<file path="config.mk">
export PLATFORM = asap7
export DESIGN_NAME = manchester_tx_ctrl
export DESIGN_NICKNAME = d
export VERILOG_FILES = /design/src/rtl/manchester_pkg.sv /design/src/rtl/manchester_bit_timer.sv /design/src/rtl/manchester_tx_ctrl.sv
export SDC_FILE = /design/constraint.sdc
export NUM_CORES = 1
export LEC_CHECK = 0
export BUFFER_PORTS_ARGS = -buffer_cell BUFx2_ASAP7_75t_R
export CAP_MARGIN = 0
export CORE_UTILIZATION = 45
export CORNER = BC
export DETAILED_ROUTE_END_ITERATION = 6
export GPL_TIMING_DRIVEN = 0
export PLACE_DENSITY = 0.66
export SLEW_MARGIN = 10
export SYNTH_ARGS = -nofsm -noshare
export SYNTH_HDL_FRONTEND = slang
export SYNTH_HIERARCHICAL = 1
export SYNTH_MINIMUM_KEEP_SIZE = 0
export SYNTH_SLANG_ARGS = --single-unit
export TNS_END_PERCENT = 30
</file>
<file path="constraint.sdc">
# times in ps, capacitances in fF
create_clock -name clk -period 270 [get_ports clk]
set_input_delay 40.5 -clock clk [delete_from_list [all_inputs] [get_ports clk]]
set_output_delay 40.5 -clock clk [all_outputs]
set_load 2 [all_outputs]
</file>
<file path="src/rtl/manchester_pkg.sv">
// Shared types and helpers for the Manchester transmit sequencer.
package manchester_pkg;

    typedef enum logic [2:0] {IDLE, PREAMBLE, SFD, DATA, GAP} tx_state_t;

    localparam logic [7:0] SFD_DEFAULT = 8'hD5;

    // Bit counter must index the longest per-state run: preamble, a byte, or the gap.
    function automatic int cnt_width(input int preamble_bits, input int gap_bits);
        int widest;
        widest = 8;
        if (preamble_bits > widest) widest = preamble_bits;
        if (gap_bits > widest) widest = gap_bits;
        return $clog2(widest);
    endfunction

endpackage

</file>
<file path="src/rtl/manchester_bit_timer.sv">
// Bit-period divider: counts 0..CLKS_PER_BIT-1 while enabled, flags the terminal count.
module manchester_bit_timer #(
    parameter int CLKS_PER_BIT = 4
) (
    input  logic clk,
    input  logic rst,
    input  logic en,
    input  logic clr,
    output logic boundary
);
    localparam int            TW = $clog2(CLKS_PER_BIT);
    localparam logic [TW-1:0] TC = TW'(CLKS_PER_BIT - 1);

    logic [TW-1:0] cnt_q;

    assign boundary = en && (cnt_q == TC);

    always_ff @(posedge clk) begin
        if (rst || clr) begin
            cnt_q <= '0;
        end else if (en) begin
            cnt_q <= boundary ? '0 : cnt_q + TW'(1);
        end
    end

endmodule

</file>
<file path="src/rtl/manchester_tx_ctrl.sv">
// Frame sequencer feeding the Manchester encoder: preamble, SFD, MSB-first payload, idle gap.
//  state    | meaning
//  IDLE     | waiting for s_valid, line quiet
//  PREAMBLE | alternating 1,0 training bits
//  SFD      | delimiter byte, MSB first
//  DATA     | payload byte from the shift register
//  GAP      | inter-frame idle, tx_en low
module manchester_tx_ctrl #(
    parameter int         CLKS_PER_BIT  = 4,
    parameter int         PREAMBLE_BITS = 8,
    parameter logic [7:0] SFD           = manchester_pkg::SFD_DEFAULT,
    parameter int         GAP_BITS      = 4
) (
    input  logic       clk,
    input  logic       rst,
    input  logic [7:0] s_data,
    input  logic       s_valid,
    input  logic       s_last,
    output logic       s_ready,
    output logic       tx_bit,
    output logic       tx_en,
    output logic       bit_strobe,
    output logic       busy,
    output logic       frame_done,
    output logic       underrun
);
    import manchester_pkg::*;

    localparam int            CW        = cnt_width(PREAMBLE_BITS, GAP_BITS);
    localparam logic [CW-1:0] PRE_LAST  = CW'(PREAMBLE_BITS - 1);
    localparam logic [CW-1:0] BYTE_LAST = CW'(7);
    localparam logic [CW-1:0] GAP_LAST  = CW'(GAP_BITS - 1);

    tx_state_t     state_q, state_d;
    logic [CW-1:0] cnt_q, cnt_d;
    logic [7:0]    shift_q, shift_d;
    logic          last_q, last_d;
    logic          tx_bit_d, tx_en_d, strobe_d, done_d, underrun_d;
    logic          boundary, fetch_point, go_fetch, go_gap;

    manchester_bit_timer #(.CLKS_PER_BIT(CLKS_PER_BIT)) u_bit_timer (
        .clk      (clk),
        .rst      (rst),
        .en       (state_q != IDLE),
        .clr      (state_q == IDLE),
        .boundary (boundary)
    );

    assign fetch_point = boundary && (cnt_q == BYTE_LAST) &&
                         ((state_q == manchester_pkg::SFD) || (state_q == DATA && !last_q));
    assign s_ready     = fetch_point && !rst;
    assign busy        = (state_q != IDLE);

    always_comb begin
        state_d    = state_q;
        cnt_d      = cnt_q;
        shift_d    = shift_q;
        last_d     = last_q;
        tx_bit_d   = tx_bit;
        tx_en_d    = tx_en;
        strobe_d   = 1'b0;
        done_d     = 1'b0;
        underrun_d = 1'b0;
        go_fetch   = 1'b0;
        go_gap     = 1'b0;
        case (state_q)
            IDLE: begin
                tx_bit_d = 1'b0;
                tx_en_d  = 1'b0;
                if (s_valid) begin
                    state_d  = PREAMBLE;
                    cnt_d    = '0;
                    tx_bit_d = 1'b1;
                    tx_en_d  = 1'b1;
                    strobe_d = 1'b1;
                end
            end
            PREAMBLE: if (boundary) begin
                strobe_d = 1'b1;
                if (cnt_q == PRE_LAST) begin
                    state_d  = manchester_pkg::SFD;
                    cnt_d    = '0;
                    tx_bit_d = SFD[7];
                end else begin
                    cnt_d    = cnt_q + CW'(1);
                    tx_bit_d = cnt_q[0];   // next preamble bit is the inverse of bit (cnt+1)[0]
                end
            end
            manchester_pkg::SFD: if (boundary) begin
                strobe_d = 1'b1;
                if (cnt_q == BYTE_LAST) begin
                    go_fetch = 1'b1;
                end else begin
                    cnt_d    = cnt_q + CW'(1);
                    tx_bit_d = SFD[3'd6 - cnt_q[2:0]];
                end
            end
            DATA: if (boundary) begin
                strobe_d = 1'b1;
                if (cnt_q == BYTE_LAST) begin
                    if (last_q) go_gap = 1'b1;
                    else        go_fetch = 1'b1;
                end else begin
                    cnt_d    = cnt_q + CW'(1);
                    shift_d  = {shift_q[6:0], 1'b0};
                    tx_bit_d = shift_q[6];
                end
            end
            GAP: if (boundary) begin
                if (cnt_q == GAP_LAST) begin
                    state_d = IDLE;
                    cnt_d   = '0;
                    done_d  = 1'b1;
                end else begin
                    strobe_d = 1'b1;
                    cnt_d    = cnt_q + CW'(1);
                end
            end
            default: state_d = IDLE;
        endcase
        if (go_fetch) begin
            if (s_valid) begin
                state_d  = DATA;
                cnt_d    = '0;
                shift_d  = s_data;
                last_d   = s_last;
                tx_bit_d = s_data[7];
                tx_en_d  = 1'b1;
            end else begin
                underrun_d = 1'b1;
                go_gap     = 1'b1;
            end
        end
        if (go_gap) begin
            state_d  = GAP;
            cnt_d    = '0;
            tx_bit_d = 1'b0;
            tx_en_d  = 1'b0;
        end
    end

    always_ff @(posedge clk) begin
        if (rst) begin
            state_q    <= IDLE;
            cnt_q      <= '0;
            shift_q    <= '0;
            last_q     <= 1'b0;
            tx_bit     <= 1'b0;
            tx_en      <= 1'b0;
            bit_strobe <= 1'b0;
            frame_done <= 1'b0;
            underrun   <= 1'b0;
        end else begin
            state_q    <= state_d;
            cnt_q      <= cnt_d;
            shift_q    <= shift_d;
            last_q     <= last_d;
            tx_bit     <= tx_bit_d;
            tx_en      <= tx_en_d;
            bit_strobe <= strobe_d;
            frame_done <= done_d;
            underrun   <= underrun_d;
        end
    end

endmodule

</file>
==> results of run 1 <==
sequential cells by signal, indices dropped and copies added, names as in the netlist:
signal	count
frame_done	1
state_q	3
last_q	1
bit_strobe	1
underrun	1
tx_en	1
cnt_q	3
tx_bit	1
shift_q	7
u_bit_timer/cnt_q	2
kinds of logic (layout without fill, tap and decap cells):
group / Yosys count / count (layout)
AO/OA/AOI/OAI: 33 / 33
flip-flops: 21 / 21
XOR/XNOR: 1 / 1
buffers and inverters: 29 / 57
AND/OR/NAND/NOR: 65 / 65
tightest hold or removal path, cell delays in order:
cell and delay [ps]:
BUFx2 11, NAND2x1 9, AOI21x1 7
synthesized netlist by cell type, drive strengths merged:
library cell,count
AND2,7
AND3,9
AND4,3
AND5,2
AO21,8
AO22,1
AOI21,4
BUF,11
DFFHQN,21
INV,18
NAND2,12
NOR2,10
NOR3,2
OA21,4
OA211,11
OA31,1
OAI21,3
OAI22,1
OR2,12
OR3,3
OR4,2
OR5,3
XOR2,1
what timing repair did:
action	in CTS	in global routing
setup endpoints to repair	1	0
setup buffers	7	0
gates resized for setup	5	0
cells in the final DEF, fill, tap and decap left out, drive strengths merged:
| cell type | count |
|---|---|
| OR4 | 2 |
| OAI21 | 3 |
| NOR2 | 10 |
| OAI22 | 1 |
| AO22 | 1 |
| OA21 | 4 |
| AND2 | 7 |
| OA211 | 11 |
| OR2 | 12 |
| BUF | 39 |
| AND3 | 9 |
| AND5 | 2 |
| INV | 18 |
| AOI21 | 4 |
| AO21 | 8 |
| NOR3 | 2 |
| XOR2 | 1 |
| AND4 | 3 |
| OR5 | 3 |
| OR3 | 3 |
| NAND2 | 12 |
| DFFHQN | 21 |
| OA31 | 1 |
power breakdown:
| group | total (mW) | internal [mW] | switching (mW) | leakage (nW) |
|---|---|---|---|---|
| clock | 0.0794 | 0.0403 | 0.0391 | 0.359 |
| sequential | 0.120 | 0.119 | 0.000941 | 3.45 |
| combinational | 0.0360 | 0.0178 | 0.0181 | 11.8 |
| total | 0.235 | 0.177 | 0.0582 | 15.7 |
per-stage QoR:
stage / hold WS (ps) / cell area [sq um] / TNS (ps) / setup slack (ps)
after CTS: 17.72 / 22.76 / 0 / 9.073
after detailed placement: 45.13 / 21.67 / -7.544 / -7.544
final: 17.52 / 22.76 / 0 / 8.566
after global routing: 16.58 / 22.76 / 0 / 2.891
after floorplan: 43.24 / 19.01 / 0 / 15.31
after global placement: 44.45 / 21.67 / -8.071 / -8.071
layout make-up:
type | count | area share
Multi-Input combinational cell | 99 | 0.4734
Inverter | 18 | 0.03972
Clock buffer | 4 | 0.01986
Timing Repair Buffer | 25 | 0.08520
Tap cell | 46 | 0.05894
Sequential cell | 21 | 0.2691
Buffer | 10 | 0.05381
per-layer routing:
layer,vias up,track usage,wire length (microns)
M7,-,0,0
M6,0,0,0
M5,0,0.01938,10
M4,12,0.02025,34
M3,82,0.1275,161
M2,700,0.1559,137
M1,555,-,-
worst max path at each step:
stage,to,cells past startpoint,start
after floorplan,s_ready,9,state_q[0]$_SDFF_PP0_
after global placement,s_ready,10,state_q[0]$_SDFF_PP0_
after detailed placement,s_ready,10,state_q[0]$_SDFF_PP0_
after CTS,s_ready,9,state_q[1]$_SDFF_PP0_
after global routing,s_ready,9,state_q[1]$_SDFF_PP0_
final,s_ready,9,state_q[1]$_SDFF_PP0_
==> results by group, run 1 <==
Clock tree
  • Clock Pin Slew Worst Setup and Hold Paths: around 28 ps
  • CTS max path bufs: 2
  • Worst-skew pair later-pin latency: 36 ps
  • Clock root buffer: BUFx2
  • Clk sink count: 21
  • Total CTS buffers: 3
  • H-Tree Depth: 1
  • Hold buffers post-CTS: 0
  • CTS tree: done

Critical path
  • FF-to-FF path depth: 11
  • Critical path's top delay family: simple AND/OR/NAND/NOR gates
  • Setup slack, reg-to-reg: 10 ps
  • Worst-path fanout max: 2
  • Worst Path Arrival: 221 ps
  • Element type at the critical path start: flop
  • Crit. End Element: output pin
  • Worst path required time: 230 ps
  • Crit-path cells: BUFx6f -> NAND2x2 -> OR2x2 -> BUFx6f -> AND3x4 -> BUFx6f -> AND4x1 -> OA211x2 -> BUFx3
  • Buf/Inv on CP: 4
  • Worst path slowest cell: DFFHQNx1
  • Worst R2R Start: state_q[1]$_SDFF_PP0_
  • CP Class: reg2out
  • CP max stage delay: 41 ps
  • Worst reg2reg endpoint: shift_q[6]$_SDFF_PP0_
  • Crit-path most repeated cell: BUFx6f

STA
  • Slew headroom: 0.8021
  • Clock skew: around 2.7 ps
  • # setup viols final: 0
  • Tightest Pin Transition: between 60 and 70 ps
  • RSZ-0062 raised after global routing: false
  • Final hold vios: 0
  • Fin crit share: 0.9683
  • Minimum clock period: 261.4 ps
  • Peak Freq: 3825 MHz
  • Count of final max-slew check failures: 0

Power
  • Tot Pwr: 0.2349 mW
  • Worst IR Drop VDD: between 0.003 and 0.004 V
  • Leak: between 15 and 20 nW
  • Pwr dens: about 10000 nW/um^2

Synthesis
  • Synth warn: 33
  • Main combinational cell family by area after synthesis: simple AND/OR/NAND/NOR gates
  • Mapped Avg Cell Area: 0.1276 sq um
  • Netlist cell types: 33
  • Post-synthesis simple-gate area fraction: 0.3627
  • Adder-cell share of the synthesized area: 0
  • Yosys reg bits: 21
  • Register area share after synthesis: 0.3221
  • Top cell type's share of synthesized area: 0.3221
  • Top post-synthesis cells by area: DFFHQNx1 32%, OA211x2 6.7%, OR2x2 5.5%, NAND2x1 5.1%, NOR2x2 4.6%
  • Syn Nets: 161
  • Cell taking the most area after synthesis: DFFHQNx1
  • Post-synthesis cell area: ~19 sq um
  • Cells after Synth: around 150
  • Compound-Gate Fraction of Synth Area: 0.1948
  • XOR/XNOR Fraction of Synth Area: 0.009202

Cells and area
  • Fin util: 0.5703
  • Area delta synth->final: 19.71%
  • Share of layout cells above drive strength 1: 0.4972
  • Footprint of the multi-input gates: 10.77 sq um
  • Sequential cell area: roughly 6.1 sq um
  • Ant diodes: 0
  • Non-Filler Instances: 223
  • Layout net count: 190
  • Fillers: approximately 220

Place
  • Placer congestion estimate: 0.4865
  • Detail Placement HPWL: 252 microns
  • Placed cells: 213
  • Number of I/O port buffers: 18

Global routing
  • GRT Util Overall: 0.06635
  • Largest net degree at the start of global routing: 13
  • First-pass GRT wire length: slightly below 600 microns
  • Grt total ovfl: 0
  • Via count of the first global-routing pass: 1364

Floorplan
  • IO Pins: 19
  • Full die area: 72.23 sq um
  • Rows: 23
  • Die Y: about 8.5 microns
  • Horiz. Die Dim: between 8 and 9 microns
  • Core Region: 39.91 sq um
  • Initial core utilization: 0.4764

Outcome
  • Outcome: completed

Drt
  • Initial DRT Pass Iterations: 3
  • ANT nets after route: 0
  • DRC: 0
  • Vias/cell: 6.049
  • DRT Wirelength: 343 microns
  • 1st-iter DRT viols: 31
  • Wire per inst: 1.538 microns
  • Vias: 1349

Worst hold path
  • Hold endpoint: shift_q[0]$_SDFF_PP0_
  • HP Class: in2reg
  • Hold path startpoint: s_data[0]
  • Hold path cells: 3

Run
  • MaxCap Viol Count: 0
Power figures use the tool's default switching activity.
==> run 2, diff against run 1 <==
- CORE_UTILIZATION: 45 -> 40
- PLACE_DENSITY: 0.66 -> not set
- SETUP_SLACK_MARGIN: not set -> 10.0
==> results by group, run 2 (same netlist as run 1, synthesis figures left out) <==
Outcome
  • Outcome: completed

Run
  • MaxCap Viol Count: 0

Critical path
  • CP max stage delay: 42 ps
  • Worst path slowest cell: DFFHQNx1
  • CP Class: reg2out
  • Element type at the critical path start: flop
  • Crit-path most repeated cell: BUFx6f
  • Worst Path Arrival: 221 ps
  • Worst path required time: 230 ps
  • Worst-path fanout max: 2
  • FF-to-FF path depth: 11
  • Crit. End Element: output pin
  • Crit-path cells: BUFx6f -> NAND2x2 -> OR2x2 -> BUFx6f -> AND3x4 -> BUFx6f -> AND4x1 -> OA211x2 -> BUFx3

Place
  • Detail Placement HPWL: approximately 260 microns
  • Number of I/O port buffers: 18
  • Placed cells: 217
  • Placer congestion estimate: 0.4978

Power
  • Leak: 15.65 nW
  • Worst IR Drop VDD: 0.002846 V
  • Tot Pwr: 0.2351 mW
  • Pwr dens: 10280 nW/um^2

Clock tree
  • CTS tree: done
  • CTS max path bufs: 2
  • H-Tree Depth: 1
  • Total CTS buffers: 3
  • Clk sink count: 21
  • Clock root buffer: BUFx2
  • Worst-skew pair later-pin latency: 36 ps
  • Clock Pin Slew Worst Setup and Hold Paths: 29 ps

Cells and area
  • Area delta synth->final: 20.32%
  • Largest Register: shift_q
  • Share of layout cells above drive strength 1: 0.4972
  • Most frequent cells in the layout: 22 x BUFx2, 21 x DFFHQNx1, 14 x INVx1
  • Max FFs per register: 7
  • Non-Filler Instances: 227
  • Fillers: 248
  • Fin util: 0.4942
  • Layout net count: 190
  • Most common cell after layout, fill and taps aside: BUFx2
  • Ant diodes: 0
  • Top flop regs: shift_q x7, cnt_q x3, state_q x3

Drt
  • DRC: 0
  • Wire per inst: 1.471 microns
  • DRT Wirelength: about 330 microns
  • 1st-iter DRT viols: 56
  • ANT nets after route: 0
  • Vias: 1358
  • Vias/cell: 5.982
  • Initial DRT Pass Iterations: 2

STA
  • Final hold vios: 0
  • Minimum clock period: about 260 ps
  • TNS Setup: 0 ps
  • RSZ-0062 raised after global routing: true
  • Slew headroom: 0.8085
  • Tightest Pin Transition: a little over 60 ps
  • WHS: 17.26 ps
  • Fin crit share: 0.9684
  • Clock skew: just over 3 ps
  • Peak Freq: 3825 MHz
  • Count of final max-slew check failures: 0
  • # setup viols final: 0

Global routing
  • First-pass GRT wire length: 567 microns
  • GRT Util Overall: 0.05705
  • Grt total ovfl: 0
  • Via count of the first global-routing pass: 1288
  • Largest net degree at the start of global routing: 13

Floorplan
  • Die Y: just under 9 microns
  • Horiz. Die Dim: 8.894 microns
  • Full die area: 79.10 sq um
  • IO Pins: 19
  • Core Region: roughly 46 sq um
  • Rows: 25
  • Initial core utilization: 0.4107

Worst hold path
  • HP Class: in2reg
  • Hold path cells: 3
-- run 2: worst max-delay path, delay by kind of cell, from the launching register on --
family                 cells  cell delay [ps]
AOI/OAI and AO/OA          1               23
buffers and inverters      4               54
DFF                        1               42
and+or+nand+nor            4               65
-- run 2: worst paths after layout --
| kind | end | startpoint | slack, ps |
|---|---|---|---|
| hold / removal | shift_q[0]$_SDFF_PP0_ | s_data[0] | 17 |
| hold reg to reg | shift_q[0]$_SDFF_PP0_ | shift_q[0]$_SDFF_PP0_ | 46 |
| setup reg to reg | shift_q[6]$_SDFF_PP0_ | state_q[0]$_SDFF_PP0_ | 18 |
| setup / recovery | s_ready | state_q[0]$_SDFF_PP0_ | 9 |
-- run 2: final cells by class --
type	count	area [sq um]	share of cell area
multi-input combinational	99	10.77	0.4710
sequential	21	6.124	0.2677
timing repair buffer	25	1.939	0.08477
tap	50	1.458	0.06373
buffer	10	1.225	0.05354
inverter	18	0.9040	0.03952
clock buffer	4	0.4520	0.01976
-- run 2: power by group --
| group | total [mW] | switching, mW | internal [mW] |
|---|---|---|---|
| Clock | 0.0795 | 0.0392 | 0.0403 |
| Combinational | 0.0361 | 0.0181 | 0.0180 |
| Sequential | 0.120 | 0.000953 | 0.119 |
-- run 2: timing repair --
| item | CTS | global route |
|---|---|---|
| hold buffers | 0 | 0 |
| setup buffers | 7 | 0 |
| endpoints found under the setup margin | 7 | 7 |
| resized for setup | 5 | 0 |
| pin swaps | 2 | 4 |
-- run 2: metal layers --
layer	vias up	wire [microns]	global-route usage	part of all wire
M2	722	138	0.1313	0.41
M3	69	153	0.1098	0.46
M5	0	11	0.01883	0.033
M4	12	31	0.01744	0.093
M1	555	-	-	-
M7	-	0	0	0
M6	0	0	0	0
-- run 2: per-stage QoR --
stage / setup slack (ps) / area, sq um
after detailed placement: -9.000 / 21.78
after floorplan: 15.31 / 19.01
after global placement: -9.511 / 21.78
after CTS: 6.117 / 22.88
final: 8.534 / 22.88
after global routing: 0.5621 / 22.88
